<file path="config.mk">
export PLATFORM = ihp-sg13g2
export DESIGN_NAME = shift_right_sequencer
export DESIGN_NICKNAME = d
export VERILOG_FILES = /design/src/rtl/shift_right_sequencer.sv
export SDC_FILE = /design/constraint.sdc
export NUM_CORES = 1
export LEC_CHECK = 0
export BUFFER_PORTS_ARGS = -buffer_cell sg13g2_buf_1
export CORE_MARGIN = 35
export CORE_UTILIZATION = 30
export DETAILED_ROUTE_END_ITERATION = 10
export PLACE_DENSITY = 0.51
export SLEW_MARGIN = 20
export SYNTH_ARGS = -nofsm -noshare
export SYNTH_HDL_FRONTEND = slang
export SYNTH_SLANG_ARGS = --single-unit
</file>
<file path="constraint.sdc">
create_clock -name CLK -period 1 [get_ports CLK]
set_clock_uncertainty 0.1 [all_clocks]
set_input_delay 0.05 -clock CLK [delete_from_list [all_inputs] [get_ports CLK]]
set_output_delay 0.05 -clock CLK [all_outputs]
set_load 0.01 [all_outputs]
</file>
<file path="src/rtl/shift_right_sequencer.sv">
// Iterative right shifter (logical/arithmetic), one bit per cycle; optional ABORT port under SHIFT_RIGHT_SEQ_ABORT_EN.
// Latency: min(B,N) cycles from the START edge to the edge entering DONE (B=0 -> DONE right after capture).
// Backpressure: none; START is ignored while BUSY, no queueing.
module shift_right_sequencer #(
    parameter int N = 8
) (
    input  logic         CLK,
    input  logic         RESET,
    input  logic         START,
    input  logic         TYPE,
    input  logic [N-1:0] A,
    input  logic [N-1:0] B,
`ifdef SHIFT_RIGHT_SEQ_ABORT_EN
    input  logic         ABORT,
`endif
    output logic         BUSY,
    output logic         DONE,
    output logic [N-1:0] OUT,
    output logic         OVERFLOW
);

    localparam int CW = $clog2(N + 1);

    typedef enum logic [1:0] {
        S_IDLE,
        S_SHIFT,
        S_DONE
    } state_t;

    state_t         state_q, state_d;
    logic [N-1:0]   work_q, work_d;
    logic           fill_q, fill_d;
    logic [CW-1:0]  cnt_q, cnt_d;
    logic           ovf_q, ovf_d;
    logic [N-1:0]   out_q, out_d;
    logic           overflow_q, overflow_d;

    logic           abort_req;
    logic           b_big;
    logic [CW-1:0]  k_load;
    logic [N-1:0]   work_shift;

`ifdef SHIFT_RIGHT_SEQ_ABORT_EN
    assign abort_req = ABORT;
`else
    assign abort_req = 1'b0;
`endif

    // Compare one bit wider so N itself is representable for any N.
    assign b_big      = ({1'b0, B} >= (N + 1)'(N));
    assign k_load     = b_big ? CW'(N) : CW'(B);
    assign work_shift = (work_q >> 1) | {fill_q, {(N - 1){1'b0}}};

    always_comb begin
        state_d    = state_q;
        work_d     = work_q;
        fill_d     = fill_q;
        cnt_d      = cnt_q;
        ovf_d      = ovf_q;
        out_d      = out_q;
        overflow_d = overflow_q;

        case (state_q)
            S_IDLE: begin
                if (START) begin
                    work_d = A;
                    fill_d = TYPE & A[N-1];
                    ovf_d  = b_big;
                    cnt_d  = k_load;
                    if (k_load == '0) begin
                        state_d    = S_DONE;
                        out_d      = A;
                        overflow_d = 1'b0;
                    end else begin
                        state_d = S_SHIFT;
                    end
                end
            end
            S_SHIFT: begin
                if (abort_req) begin
                    state_d = S_IDLE;
                    cnt_d   = '0;
                end else begin
                    work_d = work_shift;
                    cnt_d  = cnt_q - CW'(1);
                    if (cnt_q == CW'(1)) begin
                        state_d    = S_DONE;
                        out_d      = work_shift;
                        overflow_d = ovf_q;
                    end
                end
            end
            S_DONE: begin
                state_d = S_IDLE;
            end
            default: begin
                state_d = S_IDLE;
                cnt_d   = '0;
            end
        endcase
    end

    always_ff @(posedge CLK) begin
        if (RESET) begin
            state_q    <= S_IDLE;
            work_q     <= '0;
            fill_q     <= 1'b0;
            cnt_q      <= '0;
            ovf_q      <= 1'b0;
            out_q      <= '0;
            overflow_q <= 1'b0;
        end else begin
            state_q    <= state_d;
            work_q     <= work_d;
            fill_q     <= fill_d;
            cnt_q      <= cnt_d;
            ovf_q      <= ovf_d;
            out_q      <= out_d;
            overflow_q <= overflow_d;
        end
    end

    assign BUSY     = (state_q != S_IDLE);
    assign DONE     = (state_q == S_DONE);
    assign OUT      = out_q;
    assign OVERFLOW = overflow_q;

endmodule
</file>
<file path="ihp-sg13g2_excerpts/config.mk">
# From ihp-sg13g2/config.mk (excerpt)
# A value set with ?= is a default, which the design's own settings replace.
export DONT_USE_CELLS += \
sg13g2_lgcp_1 \
sg13g2_sighold \
sg13g2_slgcp_1 \
sg13g2_dfrbp_2
export IO_PLACER_V ?= Metal2
export IO_PLACER_H ?= Metal3
export MIN_ROUTING_LAYER    ?= Metal2
export MAX_ROUTING_LAYER    ?= Metal5
</file>
<file path="ihp-sg13g2_excerpts/tech.lef">
# From ihp-sg13g2/lef/sg13g2_tech.lef (excerpt)
LAYER Metal2
  TYPE ROUTING ;
  DIRECTION VERTICAL ;
  PITCH 0.48 ;
  WIDTH 0.20 ;
END Metal2
LAYER Metal3
  TYPE ROUTING ;
  DIRECTION HORIZONTAL ;
  PITCH 0.42 ;
  WIDTH 0.20 ;
END Metal3
LAYER Metal4
  TYPE ROUTING ;
  DIRECTION VERTICAL ;
  PITCH 0.48 ;
  WIDTH 0.20 ;
END Metal4
LAYER Metal5
  TYPE ROUTING ;
  DIRECTION HORIZONTAL ;
  PITCH 0.42 ;
  WIDTH 0.20 ;
END Metal5
# From ihp-sg13g2/lef/sg13g2_stdcell.lef (excerpt)
SITE CoreSite
  CLASS CORE ;
  SIZE 0.48 BY 3.78 ;
END CoreSite
</file>
<file path="ihp-sg13g2_excerpts/setRC.tcl">
# From ihp-sg13g2/setRC.tcl (excerpt)
# kohm/um and pF/um, for estimates until the routed wires are extracted.
set_layer_rc -layer Metal2 -resistance 2.53519E-03 -capacitance 1.69121E-04
set_layer_rc -layer Metal3 -resistance 1.54329E-03 -capacitance 1.82832E-04
set_layer_rc -layer Metal4 -resistance 6.31424E-04 -capacitance 1.66454E-04
set_layer_rc -layer Metal5 -resistance 6.84051E-04 -capacitance 8.57431E-05
set_wire_rc -signal -resistance 2.07259E-03 -capacitance 1.73072E-04
set_wire_rc -clock -resistance 2.48603E-03 -capacitance 1.44812E-04
</file>
<file path="ihp-sg13g2_excerpts/cells.lib">
/* Excerpt of the cell library that the flow read, with its values unchanged. It holds, for a
   selection of cell families, the type with the most instances after synthesis of run 1. It also
   covers part of the worst setup path after synthesis of run 1. Delay tables are given for some
   arcs of that path. Everything else is left out. */
/* ihp-sg13g2/lib/sg13g2_stdcell_typ_1p20V_25C.lib */
library (sg13g2_stdcell_typ_1p20V_25C) {
  delay_model : table_lookup;
  capacitive_load_unit (1,pf);
  leakage_power_unit : "1pW";
  time_unit : "1ns";
  voltage_unit : "1V";
  nom_temperature : 25;
  nom_voltage : 1.2;
  operating_conditions (sg13g2_stdcell_typ_1p20V_25C) {
    process : 1;
    temperature : 25;
    voltage : 1.2;
  }
  lu_table_template (TIMING_DELAY_7x7ds1) {
    variable_1 : input_net_transition;
    variable_2 : total_output_net_capacitance;
  }
  cell (sg13g2_buf_8) {
    area : 23.5872;
    pin (X) {
      direction : "output";
      function : "A";
      timing () {
        related_pin : "A";
        timing_sense : positive_unate;
        timing_type : combinational;
        cell_rise (TIMING_DELAY_7x7ds1) {
          index_1 ("0.0186, 0.0966, 0.174, 0.3294, 0.6408, 1.263, 2.5074");
          index_2 ("0.001, 0.1872, 0.312, 0.5184, 0.864, 1.44, 2.4");
          values ( \
            "0.0558704, 0.128711, 0.172578, 0.244419, 0.365035, 0.565099, 0.898737", \
            "0.0936785, 0.167695, 0.211413, 0.283443, 0.403843, 0.604508, 0.938082", \
            "0.118276, 0.194256, 0.23788, 0.309986, 0.430223, 0.630608, 0.964049", \
            "0.153844, 0.234287, 0.277558, 0.348997, 0.468887, 0.668695, 1.00243", \
            "0.202884, 0.292883, 0.335451, 0.406911, 0.526009, 0.725633, 1.05896", \
            "0.269509, 0.377137, 0.419155, 0.489546, 0.608051, 0.806617, 1.13888", \
            "0.359444, 0.487487, 0.536873, 0.606497, 0.725066, 0.923544, 1.25452" \
          );
        }
      }
    }
    pin (A) {
      direction : "input";
      capacitance : 0.00856578;
    }
  }
  cell (sg13g2_dfrbpq_1) {
    area : 48.9888;
    cell_leakage_power : 510.516;
    pin (Q) {
      direction : "output";
      function : "IQ";
    }
    pin (CLK) {
      direction : "input";
      capacitance : 0.00276968;
    }
    pin (D) {
      direction : "input";
      capacitance : 0.00141962;
    }
    pin (RESET_B) {
      direction : "input";
      capacitance : 0.00508666;
    }
    ff (IQ,IQN) {
      clear : "RESET_B'";
      clocked_on : "CLK";
      next_state : "D";
    }
  }
  cell (sg13g2_mux2_1) {
    area : 18.144;
    cell_leakage_power : 246.339;
    pin (X) {
      direction : "output";
      function : "(!S*A0)+(S*A1)";
    }
    pin (A0) {
      direction : "input";
      capacitance : 0.00278055;
    }
    pin (A1) {
      direction : "input";
      capacitance : 0.00288461;
    }
    pin (S) {
      direction : "input";
      capacitance : 0.00505031;
    }
  }
  cell (sg13g2_nor2_1) {
    area : 7.2576;
    cell_leakage_power : 82.9235;
    pin (Y) {
      direction : "output";
      function : "!(A+B)";
    }
    pin (A) {
      direction : "input";
      capacitance : 0.00304068;
    }
    pin (B) {
      direction : "input";
      capacitance : 0.00291906;
    }
  }
  cell (sg13g2_nor3_2) {
    area : 16.3296;
    pin (Y) {
      direction : "output";
      function : "!(A+B+C)";
      timing () {
        related_pin : "A";
        timing_sense : negative_unate;
        timing_type : combinational;
        cell_rise (TIMING_DELAY_7x7ds1) {
          index_1 ("0.0186, 0.0966, 0.174, 0.3294, 0.6408, 1.263, 2.5074");
          index_2 ("0.001, 0.0468, 0.078, 0.1296, 0.216, 0.36, 0.6");
          values ( \
            "0.0698204, 0.274513, 0.411829, 0.638429, 1.01783, 1.65016, 2.70379", \
            "0.0948904, 0.301871, 0.439684, 0.66699, 1.04692, 1.67923, 2.73304", \
            "0.109775, 0.323608, 0.461461, 0.688967, 1.06903, 1.70201, 2.75691", \
            "0.128533, 0.362803, 0.502901, 0.731004, 1.11134, 1.74478, 2.79978", \
            "0.149125, 0.428172, 0.57874, 0.814054, 1.19694, 1.83053, 2.88534", \
            "0.168562, 0.527175, 0.698296, 0.957682, 1.35908, 2.00138, 3.05584", \
            "0.199321, 0.666973, 0.881741, 1.18385, 1.63132, 2.31513, 3.39595" \
          );
        }
      }
    }
    pin (A) {
      direction : "input";
      capacitance : 0.00575969;
    }
    pin (B) {
      direction : "input";
      capacitance : 0.0057518;
    }
    pin (C) {
      direction : "input";
      capacitance : 0.00557185;
    }
  }
}
</file>
# ---- Yosys cells after proc, flatten, opt, wreduce, memory -nomap -nowiden
# Cells that the tools add are included.
dict set report classes {
  muxes 17
  bitwise_logic 3
  addsub 1
  n_reduce_logical 9
  n_eq_ne 6
  magnitude_cmp 1
}
# cell count
set op_table {}
lappend op_table {{8-bit two-way mux} 4}
lappend op_table {{8-bit case mux with 2 select lines} 2}
lappend op_table {{4-bit case mux with 3 select lines} 1}
lappend op_table {{8-bit by 4-bit >= comparator with 1-bit output, second input constant} 1}
lappend op_table {{4-bit two-way mux} 2}
lappend op_table {{7-bit by 8-bit OR with 8-bit output} 1}
lappend op_table {{2-bit AND reduction} 4}
lappend op_table {{2-bit two-way mux} 3}
lappend op_table {{2-bit inequality test, second input constant} 3}
lappend op_table {{4-bit by 1-bit equality test with 1-bit output, second input constant} 1}
lappend op_table {{4-bit logical NOT} 1}
lappend op_table {{2-bit case mux with 2 select lines} 1}
lappend op_table {{4-bit AND reduction} 1}
lappend op_table {{2-bit nonzero test} 2}
lappend op_table {{4-bit by 1-bit subtractor with 4-bit output, second input constant} 1}
lappend op_table {{1-bit two-way mux} 3}
lappend op_table {{2-bit by 1-bit equality test with 1-bit output, second input constant} 1}
lappend op_table {{2-bit equality test, second input constant} 1}
lappend op_table {{2-bit logical NOT} 1}
lappend op_table {{1-bit case mux with 2 select lines} 1}
lappend op_table {{1-bit AND} 1}
lappend op_table {{1-bit inverter} 1}
dict set report word_totals {
  reg_bits 25
  input_bits 20
  elab_cells 44
}

# ---- Longest topological paths before layout
# Gate-level depths: netlist of run 1.
dict set report depth {
  word_depth 6
  ltp_mapped 6
  ltp_nobuf 5
}

# ---- Worst setup path before layout of run 1
# No wires, ideal clock.
dict set report synth_timing {
  path_type {register to register}
  startpoint {register state_q[0]}
  endpoint {register overflow_q (netlist: OVERFLOW)}
  slack_ns -0.030
  setup_time_ns 0.122
  stages_incl_launch_ff 6
  arrival_time_ns 0.808
  required_time_ns 0.778
  cell_sequence {dfrbpq_1 o21ai_1 buf_2 nor3_2 buf_8 mux2_1}
}
dict set report synth_between {
  elab_chain_cells 3
}
# item line
set synth_lines {}
lappend synth_lines {{start: declaration} 30} ;# state_t state_q, state_d;
lappend synth_lines {{start signal: assignment} 113} ;# state_q <= state_d;
lappend synth_lines {{2-bit by 1-bit equality test with 1-bit output or 2-bit logical NOT (tied branches)} 63} ;# case (state_q)
lappend synth_lines {{2-bit inequality test (no line) or 2-bit nonzero test (tied branches)} n/a}
lappend synth_lines {{4-bit AND reduction (no line)} n/a}
lappend synth_lines {{end signal: assignment} 119} ;# overflow_q <= overflow_d;
lappend synth_lines {{end: declaration} 36} ;# logic overflow_q, overflow_d;
# Parallel ways exist; a longest one is shown, timed or not.
# A chain may end at the register's enable or synchronous reset.

# ---- Final worst setup path of run 1
dict set report layout_timing {
  startpoint {register state_q[1]}
  endpoint {register out_q[6] (netlist: OUT[6])}
}
dict set report layout_between {
  elab_chain_cells 3
}
# item line
set layout_lines {}
lappend layout_lines {{2-bit by 1-bit equality test with 1-bit output or 2-bit logical NOT (tied branches)} 63}
lappend layout_lines {{2-bit inequality test (no line) or 2-bit nonzero test (tied branches)} n/a}
lappend layout_lines {{4-bit AND reduction (no line)} n/a}
lappend layout_lines {{end signal: assignment} 118} ;# out_q <= out_d;
lappend layout_lines {{end: declaration} 35} ;# logic [N-1:0] out_q, out_d;
# Parallel ways exist; a longest one is shown, timed or not.

# ---- Use of the excerpt's cells after synthesis of run 1
# cell_type count area_um2
set synth_cell_usage {}
lappend synth_cell_usage {dfrbpq_1 24 1175.7}
lappend synth_cell_usage {nor2_1 22 159.7}
lappend synth_cell_usage {mux2_1 15 272.2}
lappend synth_cell_usage {buf_8 2 47.2}
lappend synth_cell_usage {nor3_2 1 16.3}
lappend synth_cell_usage {{types not in the excerpt (23)} 74 774.7}
lappend synth_cell_usage {total 138 2445.8}

# ---- Worst setup path after synthesis of run 1, arc by arc
# No wires, ideal clock.
dict set report synth_launch {
  path_type {register to register}
  launch_clock_arrival_ns 0.0000
}
# cell_type pins edge_in_out input_transition_ns load_cap_pF cell_delay_ns
set synth_path_arcs {}
lappend synth_path_arcs {dfrbpq_1 {CLK to Q} {rise to rise} 0.0000 0.0291 0.2282}
lappend synth_path_arcs {o21ai_1 {A1 to Y} {rise to fall} 0.1258 0.0026 0.0871}
lappend synth_path_arcs {buf_2 {A to X} {fall to fall} 0.0472 0.0300 0.1137}
lappend synth_path_arcs {nor3_2 {A to Y} {fall to rise} 0.0583 0.0087 0.1172}
lappend synth_path_arcs {buf_8 {A to X} {rise to rise} 0.0985 0.0482 0.1130}
lappend synth_path_arcs {mux2_1 {S to X} {rise to fall} 0.0403 0.0014 0.1492}
dict set report synth_path_end {
  arrival_time_ns 0.8084
  required_time_ns 0.7783
  slack_ns -0.0301
}

==> results.toml, run 1 <==
[power_and_ir_drop]
power_leakage_uw = 0.294
powerDensity_nw_per_um2 = 744
ir_worst_vdd_mv = 3.83

[placed_design]
hpwl_um = 4370
gp_congestion = 0.499
io_buffers = 30

[worst_setup_path]
cp-start-kind = "flip-flop"
critPathRequiredTime_ns = 0.98
crit_arrival_ns = 1.07
cp_max_fo = 4
startpoint = "state_q[1]"
r2r-start = "state_q[1]"
worst_setup_path_end_kind = "flip-flop"
path_class = "flip-flop to flip-flop"

[logic_synthesis]
syn_area_sq_um = 2450
postSynthCellCount = 138
synth_top_area_share_pct = 48.1
synth_seq_cells = 24
ys_types = 28
synth_ff_type = "dfrbpq_1"
synth_top_area_cell = "dfrbpq_1"
yosysWarningCount = 1
yosys-top-cells-area = "dfrbpq_1 (48%), mux2_1 (11%), nor2b_1 (6.7%)"
avgSynthCellArea_sq_um = 17.7
ys_seq_area_share_pct = 48.1

[timing]
tightestPinTransition_ns = 0.190
setup_ws_ns = -0.0913
slew-limit-headroom_pct = 92.4
hold_violations = 0
finalSetupViolations = 17
rsz0062_at_grt = "true"
fmax_mhz = 916
setup_tns_ns = -0.772
drv_slew = 0
post-route-min-period_ns = 1.09
fanout_violations = 0
fin_crit_sh_pct = 109
holdWs_ns = 0.0627

[floorplanning]
rows = 23
num_tap_cells = 0
io-pin-count = 31
coreArea_sq_um = 7850
fp.dieH_um = 160
initial_utilization_pct = 31.2
die_area_sq_um = 25700
die_x_um = 160

[clocking]
numCtsBuffers = 5
clkSinkCount = 24
clk_pin_slew_ns = 0.05
clk_latency_ns = 0.20
cts_tree = "done"
clockRootBuffer = "buf_4"
htreeDepth = 2
cts_buffer_depth = 2

[final_layout]
final_util_pct = 42.0
fin_nets = 255
area_growth_pct = 34.6
drive_above_1_share_pct = 14.8
diodes = 0

[route]
vias = 1206
firstDrtPassIters = 4
drc = 0
ant_nets = 0
drtIter0Drc = 39
routed_via_density = 5.11
wirelength_um = 5320
wl_per_cell_um = 22.5

[min_path]
hold_class = "primary input to flip-flop"
min_from = "A[6]"

[global_routing]
antenna_found_initial = 0
first_global_vias = 1304
grt_pass1_wl_um = 8230
overflow = 0
grt_use_total_pct = 2.83
grt_max_degree = 9

[flow_run]
maxCapViolCount = 0

[outcome]
violations = "setup timing"
run_status = "complete, but fails checks"
==> timing repair <==
action,4_1_cts,5_1_grt
hold buffers,4,0
gates resized for setup,7,6
setup buffers,1,1
pin swaps,1,3
hold endpoints to repair,2,0
endpoints found under the setup margin,18,23
==> worst max-delay path, stage by stage, from the launching register on <==
cell,delay (ns)
dfrbpq_2,0.21
buf_2,0.08
inv_2,0.03
o21ai_1,0.08
nor3_2,0.17
buf_2,0.15
mux2_1,0.16
==> metrics by stage <==
stage	setup WS, ns	cells	instance area, sq um	total power (uW)
final	-0.0913	236	3290	2450
after global routing	-0.150	236	3290	2560
after CTS	-0.0930	235	3250	2450
after detailed placement	-0.0986	223	3050	1980
after global placement	-0.0908	223	3050	1980
after floorplan	0.00471	161	2610	1810
==> area by class of cell <==
cell class	instances	area (sq um)
multi-input cells	100	1170
tie cells	24	174
inverters	6	36.3
repair buffers	74	640
fillers	516	4550
clock buffers	8	94.3
flip-flops and latches	24	1180
==> report_power, final <==
group / internal [uW] / switching [uW] / total, uW
sequential: 1430 / 37.8 / 1470
clock: 218 / 220 / 438
combinational: 290 / 252 / 542
total: 1940 / 509 / 2450
==> sequential cells by signal (all words and copies together), names as in the netlist <==
name,count
fill_q,1
OUT,8
state_q,2
ovf_q,1
work_q,7
cnt_q,4
OVERFLOW,1
==> cells by family (layout without fill, tap and decap cells) <==
logic type / count (synthesis) / after routing / synth area share (%)
xor+xnor: 1 / 1 / 0.593
simple gates: 67 / 67 / 25.7
flops: 24 / 24 / 48.1
buf+inv: 13 / 88 / 5.86
mux: 18 / 18 / 13.6
other cells: 1 / 24 / 0.297
compound gates: 14 / 14 / 5.93
==> worst paths after layout <==
| path | slack [ns] | endpoint | cells after the start |
|---|---|---|---|
| worst max-delay path | -0.09 | OUT[6] | 6 |
| worst min-delay path | 0.06 | work_q[6] | 4 |
| worst max register to register | -0.09 | OUT[6] | 6 |
| worst min register to register | 0.19 | ovf_q | 2 |
==> cells in the mapped netlist (all sizes together), types with 2 or more instances <==
| cell | instances |
|---|---|
| a21oi | 8 |
| a221oi | 3 |
| buf | 7 |
| dfrbpq | 24 |
| inv | 6 |
| mux2 | 18 |
| nand2 | 2 |
| nor2 | 23 |
| nor2b | 18 |
| nor3 | 14 |
| nor4 | 3 |
| o21ai | 2 |
| or2 | 2 |
==> layout by cell type, fill, tap and decap left out, types with 2 or more instances in the layout <==
master / n
mux2_2: 3
dlygate4sd3_1: 4
mux2_1: 15
nor2_1: 22
inv_2: 2
tiehi: 24
buf_8: 3
buf_1: 63
a221oi_1: 3
a21oi_2: 2
nand2_1: 2
or2_1: 2
inv_1: 4
dfrbpq_1: 22
nor3_2: 6
dfrbpq_2: 2
buf_4: 6
nor2b_1: 18
o21ai_1: 2
buf_2: 6
nor3_1: 8
a21oi_1: 6
nor4_2: 3
==> per-layer routing <==
metal	track usage, %	wire length (um)	up-vias
Metal4	0	24	0
Metal1	-	-	662
Metal3	5.04	2550	7
Metal5	0	0	-
Metal2	6.41	2740	537
No activity file was read; power rests on OpenSTA's default activity.
==> run 2: changes to the inputs <==
SKIP_CTS_REPAIR_TIMING = 1   (was unset)
==> results.toml, run 2 (synthesis gave the netlist of run 1 again) <==
[final_layout]
largest_reg_flops = 8
area_growth_pct = 39.2
final_common_cell = "buf_1"
drive_above_1_share_pct = 23.3
fin_nets = 255
diodes = 0
mostFrequentLayoutCells = "buf_1 (61), tiehi (24), dfrbpq_1 (22)"

[power_and_ir_drop]
ir_worst_vdd_mv = 4.56
total_power_uw = 2520
powerDensity_nw_per_um2 = 739
power_leakage_uw = 0.290

[timing]
rsz0062_at_grt = "true"
setup_ws_ns = -0.0694
finalSetupViolations = 15
tightestPinTransition_ns = 0.213
fmax_mhz = 935
post-route-min-period_ns = 1.07
fin_crit_sh_pct = 107
drv_slew = 0
slew-limit-headroom_pct = 91.5
hold_violations = 0
fanout_violations = 0
setup_tns_ns = -0.706

[clocking]
clkSinkCount = 24
cts_buffer_depth = 2
htreeDepth = 2
clk_latency_ns = 0.20
clk_pin_slew_ns = 0.05
numCtsBuffers = 5
clockRootBuffer = "buf_4"
cts_tree = "done"

[worst_setup_path]
cp-start-kind = "flip-flop"
worst_setup_path_end_kind = "flip-flop"
crit_arrival_ns = 1.05
critPathRequiredTime_ns = 0.98
path_class = "flip-flop to flip-flop"
cp_max_fo = 5

[placed_design]
post-place-ws_ns = -0.0986
hpwl_um = 4370
io_buffers = 30
gp_congestion = 0.499

[floorplanning]
rows = 23
die_x_um = 160
initial_utilization_pct = 31.2
fp.dieH_um = 160
io-pin-count = 31
num_tap_cells = 0
coreArea_sq_um = 7850
die_area_sq_um = 25700

[route]
firstDrtPassIters = 4
vias = 1193
wl_per_cell_um = 22.8
ant_nets = 0
wirelength_um = 5390
routed_via_density = 5.06
drc = 0
drtIter0Drc = 36

[flow_run]
maxCapViolCount = 0

[global_routing]
first_global_vias = 1300
grt_use_total_pct = 2.83
grt_max_degree = 9
antenna_found_initial = 0
grt_pass1_wl_um = 8210
overflow = 0

[outcome]
violations = "setup timing"
run_status = "complete, but fails checks"

[min_path]
hold_class = "primary input to flip-flop"
## run 2: cell types whose count changed in the layout (fill, tap and decap cells not counted), sizes merged
cell / change
buf: +1
dlygate4sd3: -1
## run 2: final timing paths
| kind | startpoint | end | slack (ns) | cells after the start |
|---|---|---|---|---|
| worst max-delay path | state_q[1] | OUT[2] | -0.07 | 6 |
| worst min-delay path | B[0] | cnt_q[0] | 0.02 | 3 |
| worst max register to register | state_q[1] | OUT[2] | -0.07 | 6 |
| worst min register to register | ovf_q | ovf_q | 0.19 | 2 |
## run 2: worst max-delay path, stage by stage, from the launching register on
cell and delay (ns):
dfrbpq_2 0.21, buf_2 0.08, inv_2 0.03, o21ai_1 0.08, nor3_2 0.15, buf_4 0.15, mux2_1 0.16
## run 2: final cells by class
| type | count | area, sq um |
|---|---|---|
| clock buffer | 8 | 94.3 |
| inverter | 6 | 36.3 |
| sequential | 24 | 1180 |
| fill | 506 | 4440 |
| tie | 24 | 174 |
| timing repair buffer | 74 | 671 |
| multi-input combinational | 100 | 1250 |
## run 2: report_power, final
| group | internal (uW) | switching [uW] | total [uW] |
|---|---|---|---|
| sequential | 1430 | 37.1 | 1470 |
| combinational | 330 | 279 | 609 |
| clock | 218 | 222 | 441 |
| total | 1980 | 538 | 2520 |
## run 2: per-stage QoR
| step | hold slack (ns) | std cells | cell area (sq um) | utilization, % |
|---|---|---|---|---|
| 6_report | 0.0228 | 236 | 3400 | 43.4 |
| 5_1_grt | 0.0246 | 236 | 3400 | 43.4 |
| 4_1_cts | -0.0728 | 231 | 3140 | 40.1 |
| 3_5_place_dp | 0.143 | 223 | 3050 | 38.9 |
| 3_3_place_gp | 0.139 | 223 | 3050 | 38.9 |
| 2_1_floorplan | 0.0659 | 161 | 2610 | - |
## run 2: per-layer routing
layer	wire, um	track usage (%)
Metal4	18	0
Metal3	2510	5.14
Metal2	2860	6.26
Metal5	0	0
==> run 3: changes to the inputs <==
SETUP_SLACK_MARGIN = 0.5   (was unset)
==> results.toml, run 3 (synthesis gave the netlist of run 1 again) <==
[outcome]
run_status = "complete, but fails checks"
violations = "hold timing, setup timing"

[worst_setup_path]
path_buf_inv = 2
reg2reg_slack_ns = -0.08
critPathRequiredTime_ns = 0.98
cp_slowest_cell = "dfrbpq_2"
worst_setup_path_end_kind = "flip-flop"
cp-start-kind = "flip-flop"
path_class = "flip-flop to flip-flop"
crit_arrival_ns = 1.06
cp_cell_sequence = "nor2_2, inv_2, a21oi_1, nor3_2, buf_2, mux2_1"
critPathTopFamily = "flip-flops"
cp_max_fo = 5
slowest_delay_ns = 0.23

[clocking]
clk_pin_slew_ns = 0.05
numCtsBuffers = 5
clkSinkCount = 24
cts_tree = "done"
htreeDepth = 2
clockRootBuffer = "buf_4"
cts_buffer_depth = 2
clk_latency_ns = 0.19

[route]
vias = 1165
routed_via_density = 5.04
wirelength_um = 5300
drc = 0
ant_nets = 0
drtIter0Drc = 50
firstDrtPassIters = 4
wl_per_cell_um = 22.9

[final_layout]
final_cell_count_no_fill = 231
largest_reg_flops = 8
diodes = 0
mostFrequentLayoutCells = "buf_1 (48), tiehi (24), nor2_1 (19)"
area_growth_pct = 37.9
final_common_cell = "buf_1"
drive_above_1_share_pct = 23.4
fin_nets = 250
fill_cells = 503

[global_routing]
grt_max_degree = 9
antenna_found_initial = 0
first_global_vias = 1232
grt_use_total_pct = 2.72
grt_pass1_wl_um = 7870
overflow = 0

[floorplanning]
io-pin-count = 31
die_area_sq_um = 25700
num_tap_cells = 0
rows = 23
fp.dieH_um = 160
die_x_um = 160
coreArea_sq_um = 7850
initial_utilization_pct = 31.2

[min_path]
hold_class = "primary input to flip-flop"

[timing]
fanout_violations = 0
rsz0062_at_grt = "true"
drv_slew = 0
setup_tns_ns = -0.505
hold_violations = 1
setup_ws_ns = -0.0784
slew-limit-headroom_pct = 93.1
holdWs_ns = -0.0652
tightestPinTransition_ns = 0.174
post-route-min-period_ns = 1.08
fmax_mhz = 927
fin_crit_sh_pct = 108
finalSetupViolations = 13

[power_and_ir_drop]
total_power_uw = 2510
powerDensity_nw_per_um2 = 743
power_leakage_uw = 0.294
ir_worst_vdd_mv = 5.20

[flow_run]
maxCapViolCount = 0

[placed_design]
io_buffers = 30
hpwl_um = 4360
gp_congestion = 0.493
post-place-cells = 219
[run 3: path summary, 6_finish.rpt]
check / startpoint / end / depth (start not counted)
worst max-delay path: state_q[0] / OUT[6] / 6
worst min register to register: ovf_q / ovf_q / 2
worst min-delay path: TYPE / fill_q / 3
worst max register to register: state_q[0] / OUT[6] / 6
[run 3: final cells by class]
| type | count | area (sq um) | area share [%] |
|---|---|---|---|
| Multi-Input combinational cell | 100 | 1160 | 34.4 |
| Sequential cell | 24 | 1190 | 35.2 |
| Timing Repair Buffer | 69 | 720 | 21.4 |
| Tie cell | 24 | 174 | 5.16 |
| Inverter | 6 | 36.3 | 1.08 |
| Clock buffer | 8 | 94.3 | 2.80 |
[run 3: tightest hold or removal path, delay by kind of cell]
kind	cells	cell delay [ns]
and+or+nand+nor	1	0.04
buffers and inverters	1	0.05
AOI/OAI and AO/OA	1	0.05
[run 3: power breakdown]
group,internal (uW),switching [uW],total (uW)
clock network,218,207,425
registers,1430,41.8,1480
logic,347,257,604
[run 3: stage by stage]
stage	cell area, sq um	worst slack, ns	utilization, %
finish	3370	-0.0784	43.0
global route	3370	-0.132	43.0
CTS	3150	-0.0862	40.1
detailed placement	3060	-0.0832	38.9
floorplan	2620	0.0241	-
global placement	3060	-0.0691	38.9
[run 3: per-layer routing]
| layer | share of wire [%] | global-route usage (%) | vias up | wire (um) |
|---|---|---|---|---|
| Metal4 | 0.34 | 0 | 0 | 18 |
| Metal1 | - | - | 655 | - |
| Metal5 | 0 | 0 | - | 0 |
| Metal3 | 45 | 4.56 | 10 | 2380 |
| Metal2 | 55 | 6.53 | 500 | 2900 |
